$ cat config.mk
export PLATFORM = ihp-sg13g2
export DESIGN_NAME = rf_wr_arbiter
export DESIGN_NICKNAME = d
export VERILOG_FILES = /design/src/rtl/rf_wr_arbiter.sv
export SDC_FILE = /design/constraint.sdc
export NUM_CORES = 2
export LEC_CHECK = 0
export BUFFER_PORTS_ARGS = -buffer_cell sg13g2_buf_2
export CAP_MARGIN = 10
export CORE_ASPECT_RATIO = 0.9
export CORE_MARGIN = 35
export CORE_UTILIZATION = 50
export DETAILED_ROUTE_END_ITERATION = 10
export GPL_ROUTABILITY_DRIVEN = 0
export HOLD_SLACK_MARGIN = 0.1
export PLACE_DENSITY = 0.73
export SYNTH_ARGS = -nofsm -noshare
export SYNTH_HDL_FRONTEND = slang
export SYNTH_SLANG_ARGS = --single-unit
$ cat constraint.sdc
create_clock -name clk -period 4.6 [get_ports clk]
set_input_delay 0.69 -clock clk [delete_from_list [all_inputs] [get_ports clk]]
set_output_delay 0.69 -clock clk [all_outputs]
set_load 0.05 [all_outputs]
$ cat src/rtl/rf_wr_arbiter.sv
// Register file with round-robin multi-source write arbiter; write/ack visible 1 cycle after grant.
// Losers hold req/sel/data until acked; reads are combinational with no write bypass.
module rf_wr_arbiter #(
  parameter int data_width    = 32,
  parameter int num_regs      = 32,
  parameter int num_srcs      = 4,
  parameter int reg_sel_width = $clog2(num_regs),
  parameter int src_sel_width = $clog2(num_srcs)
) (
  input  logic                              clk,
  input  logic                              rst,
  input  logic [num_srcs-1:0]               wr_req,
  input  logic [num_srcs*reg_sel_width-1:0] wr_sel,
  input  logic [num_srcs*data_width-1:0]    wr_data,
  output logic [num_srcs-1:0]               wr_ack,
  input  logic [reg_sel_width-1:0]          rd_sel0,
  output logic [data_width-1:0]             rd_data0,
  input  logic [reg_sel_width-1:0]          rd_sel1,
  output logic [data_width-1:0]             rd_data1
);

  localparam int NumSlots = 1 << reg_sel_width;
  localparam logic [src_sel_width:0] NumSrcsW = (src_sel_width + 1)'(num_srcs);

  logic [data_width-1:0]    regs_q [NumSlots];
  logic [num_srcs-1:0]      ack_q, ack_d, elig;
  logic [src_sel_width-1:0] ptr_q, ptr_d, gnt_idx, cand;
  logic [src_sel_width:0]   sum;
  logic                     gnt_vld, wr_en;
  logic [reg_sel_width-1:0] gnt_sel;
  logic [data_width-1:0]    gnt_data;
  logic [reg_sel_width-1:0] sel_arr  [num_srcs];
  logic [data_width-1:0]    data_arr [num_srcs];
  logic [NumSlots-1:0]      writable;

  // Slot 0 and slots beyond num_regs are never written, so they read as their reset value 0.
  for (genvar r = 0; r < NumSlots; r++) begin : g_wmask
    assign writable[r] = (r != 0) && (r < num_regs);
  end

  for (genvar i = 0; i < num_srcs; i++) begin : g_unpack
    assign sel_arr[i]  = wr_sel[i*reg_sel_width +: reg_sel_width];
    assign data_arr[i] = wr_data[i*data_width +: data_width];
  end

  always_comb begin
    elig    = wr_req & ~ack_q;
    gnt_vld = 1'b0;
    gnt_idx = '0;
    sum     = '0;
    cand    = '0;
    for (int k = 1; k <= num_srcs; k++) begin
      sum = {1'b0, ptr_q} + (src_sel_width + 1)'(k);
      if (sum >= NumSrcsW) sum = sum - NumSrcsW;
      cand = sum[src_sel_width-1:0];
      if (!gnt_vld && elig[cand]) begin
        gnt_vld = 1'b1;
        gnt_idx = cand;
      end
    end
  end

  always_comb begin
    ack_d    = '0;
    ptr_d    = ptr_q;
    gnt_sel  = sel_arr[gnt_idx];
    gnt_data = data_arr[gnt_idx];
    wr_en    = gnt_vld && writable[gnt_sel];
    if (gnt_vld) begin
      ack_d[gnt_idx] = 1'b1;
      ptr_d          = gnt_idx;
    end
  end

  always_ff @(posedge clk) begin
    if (rst) begin
      ack_q <= '0;
      ptr_q <= src_sel_width'(num_srcs - 1);
      for (int r = 0; r < NumSlots; r++) regs_q[r] <= '0;
    end else begin
      ack_q <= ack_d;
      ptr_q <= ptr_d;
      if (wr_en) regs_q[gnt_sel] <= gnt_data;
    end
  end

  assign wr_ack   = ack_q;
  assign rd_data0 = regs_q[rd_sel0];
  assign rd_data1 = regs_q[rd_sel1];

endmodule
Word-level counts from Yosys, hierarchy flattened --
Memory sizes are Yosys's and may differ from the RTL's. Index checks and enable logic that the tools add are counted. Widths: inputs -> output; s select.
Cells by class: bitwise logic cells 4, reductions and logical operators 10, $lt $le $gt $ge 12, mux-type cells 37, add/subtract/negate cells 8
Operators with widths (number):
- $mux 32 | 3
- $bmux 32 s2 | 1
- $reduce_or 32->1 | 1
- $mux 1 | 16
- $mux 2 | 8
- $ge 3x3->1 const B | 5
- $lt 2x3->1 const B | 5
- $mux 5 | 3
- $bmux 5 s2 | 1
- $bmux 1 s2 | 4
- $sub 2x1->2 const B | 4
- $add 2x2->3 const B | 2
- $lt 5x6->1 const B | 1
- $logic_and 1x1->1 | 5
- $and 4x4->4 | 1
- $not 4->4 | 1
- $add 2x1->3 const B | 1
- $add 2x3->3 const B | 1
- $logic_not 1->1 | 3
- $not 2->3 | 1
- $demux 1 s2 | 1
- $ge 2x1->1 const B | 1
- $reduce_or 2->1 | 1
- $not 1->1 | 1
Storage, ports and cells: bits in registers 6, word-level logic and storage cells 75, memory bits (read-only) 32, output and inout bits 68, memory bits (writable) 1024, memories kept 2
Memory list:
- regs_q | words 32, bits a word 32, read ports 2, clocked after Yosys merged registers in 0, write ports 32, RTL line 25 | logic [data_width-1:0] regs_q [NumSlots];
- (name not given) | words 32, bits a word 1, read ports 1, clocked after Yosys merged registers in 0, write ports 0, RTL line 68 | wr_en = gnt_vld && writable[gnt_sel];

Longest topological paths before layout --
depth after elaboration 27, gate-level depth with buffers 14

Worst setup path after synthesis --
OpenSTA, ideal clock, no wires.
path kind input to output, from input port rd_sel1[1], to output port rd_data1[9], cell stages on the path 6, path slack 1.876 ns, buffers on the path 3, arrival 2.034 ns, path through buf_1 -> buf_1 -> buf_1 -> mux4_1 -> mux4_1 -> mux2_1
On the way: longest elaborated chain between the ends 1
RTL lines:
- from (decl) | RTL line 18 | input logic [reg_sel_width-1:0] rd_sel1,
- $mem_v2 32x32
- to (decl) | RTL line 19 | output logic [data_width-1:0] rd_data1
No other way between the ends.

Worst setup path after layout --
from input port rd_sel0[2], to output port rd_data0[10]
On the way: longest elaborated chain between the ends 1
RTL lines:
- from (decl) | RTL line 16 | input logic [reg_sel_width-1:0] rd_sel0,
- $mem_v2 32x32
- to (decl) | RTL line 17 | output logic [data_width-1:0] rd_data0,
No other way between the ends.

==> impl_metrics.ini <==
[critical_path]
criticalPathCategory = in -> out
cpMaxStageDelayCell = sg13g2_buf_1
rr_startpoint = wr_ack[1]
critical_r2r_capture = regs_q[4][24]
worst-path-max-fanout = 8
rr_worst_depth = 10
end_kind = output port
cp-startpoint = rd_sel0[2]
crit_end = rd_data0[10]
reg2reg_slack_ns = 1.57
worst-endpoint-arrival_ns = 2.87
critPathRequiredTime_ns = 3.91
worstPathCellList = buf_2, buf_8, buf_1, buf_1, buf_2, buf_1, mux4_1, mux4_1, mux2_1, buf_2
startpoint_type = input pin
max_stage_delay_ns = 0.32

[finish]
multiInputGateArea_um2 = 54500
drive_above_1_share_pct = 8.01
antenna-diode-count = 0
stdcell_count = 6127
fillCellCount = 10738
final_design_area_no_fill_um2 = 127000
seqCellArea_um2 = 48900
area_growth_syn_to_layout_pct = 14.0
total_nets_final = 6289

[global_route]
grt_pass1_wl_um = 361000
number_of_global_route_vias_before_repair = 42298
grt_overflow = 0
grt_use_total_pct = 10.8
initial_antenna_violation_count = 1
pin_count_of_the_biggest_net_entering_global_routing = 17

[power_and_ir_drop]
leakage_component_of_the_power_uw = 6.65
power.density_cell_area_nw_per_um2 = 192
peakVddDrop_uv = 3060

[detailed_routing]
drt-initial-drc-count = 2119
vias = 40236
wirelength_um = 253000
dr.pass1.iters = 5
route.detailed.drc = 0
wl_per_cell_um = 41.2
metal2_wire_length_um = 131000
metal4WireLength_um = 6630
via_per_inst = 6.57
drtAntennaViolNets = 0
dr_wl_metal3_um = 114000

[clocking]
cts_tree = built
longest_clk_path_bufs = 4
clock_tree.root_cell = sg13g2_buf_16
post_cts.resized_instances = 0
cts_setup_buffers = 0
cts_buffers = 174
ctsHoldBuffers = 0
htree_num_levels = 5
clock_sinks = 998
clkTransAtPathRegs_ns = 0.02
clock_latency_ns = 0.42

[die]
die-width_um = 567
boundaryPins = 232
floorplan.initialDensity_pct = 50.6
placeableCoreArea_um2 = 220000
rows = 117
die_area_um2 = 294000
die_y_um = 518
well_tap_count = 0

[placement]
port-buffer-count = 231
post-dp-hpwl_um = 192000
dp_cells = 5949
placed_cell_area_um2 = 119000

[logic_synthesis]
netlist_area_um2 = 111000
yosys_warnings = 1
synth_sequential_area_ratio_pct = 43.9
synthCells = 4538
syn_area_per_cell_um2 = 24.5
ys_ff_latch = 998
yosys.cell_types.count = 24

[worst_hold_path]
worst_hold_depth = 2
hold_class = reg -> reg

[sta]
slew-limit-headroom_pct = 66.4
final_worst_clock_skew_ns = 0.0122
tightestPinTransition_ns = 0.844
fanout_violations = 1
final_min_period_over_clock_period_pct = 77.4
timing.final.max_slew_violations = 0
fmaxAchievable_mhz = 281
setup_repair_after_global_routing_missed_its_margin = false
final.setup.tns_ns = 0
timing.final.hold_violations = 0
setup_viol = 0
timing.final.crit_period_ns = 3.56

[job]
cap_viol_max_count = 0

[status]
run_status = finished, violations left
failed_checks = max-fanout violations
[flip-flops by register name (all words and copies together) (netlist names)]
name / count
ptr_q: 2
wr_ack: 4
regs_q: 992
[worst min path at each step]
stage	start	endpoint	slack, ns
after floorplan	regs_q[11][14]	regs_q[11][14]	0.37
after global placement	ptr_q[0]	ptr_q[0]	0.36
after detailed placement	ptr_q[0]	ptr_q[0]	0.36
after CTS	ptr_q[0]	ptr_q[0]	0.36
after global routing	rst	ptr_q[0]	0.36
final	ptr_q[0]	ptr_q[0]	0.37
[layout by cell type, fill, tap and decap left out, types with 14 or more instances in the layout]
cell type,count
sg13g2_inv_1,69
sg13g2_nor2_1,16
sg13g2_nand4_1,31
sg13g2_buf_4,14
sg13g2_buf_2,296
sg13g2_nor2b_1,1012
sg13g2_mux4_1,615
sg13g2_tiehi,998
sg13g2_buf_1,669
sg13g2_buf_16,177
sg13g2_a22oi_1,65
sg13g2_mux2_1,1120
sg13g2_dfrbpq_1,998
[worst max-delay path: cells and delay by family]
family	cells	cell delay, ns
buffers and inverters	7	1.50
muxes	3	0.65
[layer usage]
layer   track usage [%]  share of wire, %
Metal2             25.9                52
Metal3             17.8                45
Metal4            0.232               2.6
Metal5                0             0.011
[kinds of logic (layout without fill, tap and decap cells)]
kind of cell	after synthesis	in the layout	synth area share [%]
and+or+nand+nor	1088	1088	8.89
muxes	1735	1735	39.3
buffers and inverters	635	1227	7.07
DFF	998	998	43.9
other	1	998	0.00652
AOI/OAI and AO/OA	81	81	0.772
[cell usage after synthesis, drive strengths merged]
master	count	area share (%)
mux2	1120	18
o21ai	5	0.041
nor2b	1014	8.3
a22oi	65	0.63
a21oi	9	0.073
tiehi	1	0.0065
nor2	16	0.10
a221oi	1	0.013
nand4	31	0.30
nor3	1	0.0082
buf	566	6.7
inv	69	0.34
nand3	1	0.0082
nand2b	9	0.073
and2	8	0.065
mux4	615	21
a21o	1	0.011
nand2	8	0.052
dfrbpq	998	44
[per-stage QoR]
step                setup slack (ns)  hold WS [ns]  utilization [%]  total power, uW
finish                          1.04         0.372             57.7            24400
global route                   0.933         0.359             57.7            24900
CTS                             1.03         0.365             57.7            24300
detailed placement              1.03         0.356             54.1            16000
global placement               0.994         0.358             54.1            15900
floorplan                       1.88         0.372                -            15400
[cell type report]
class | count | area share, %
clock inverter | 1 | 0.00572
clock buffer | 177 | 6.33
tie | 998 | 5.71
sequential | 998 | 38.6
inverter | 69 | 0.296
timing repair buffer | 980 | 6.12
multi-input combinational | 2904 | 43.0
[power by group]
part           switching (uW)  internal [uW]  total (uW)
sequential                217          12400       12600
combinational            1660           1660        3320
clock                    2820           5600        8430
No activity file was read; power rests on OpenSTA's default activity.
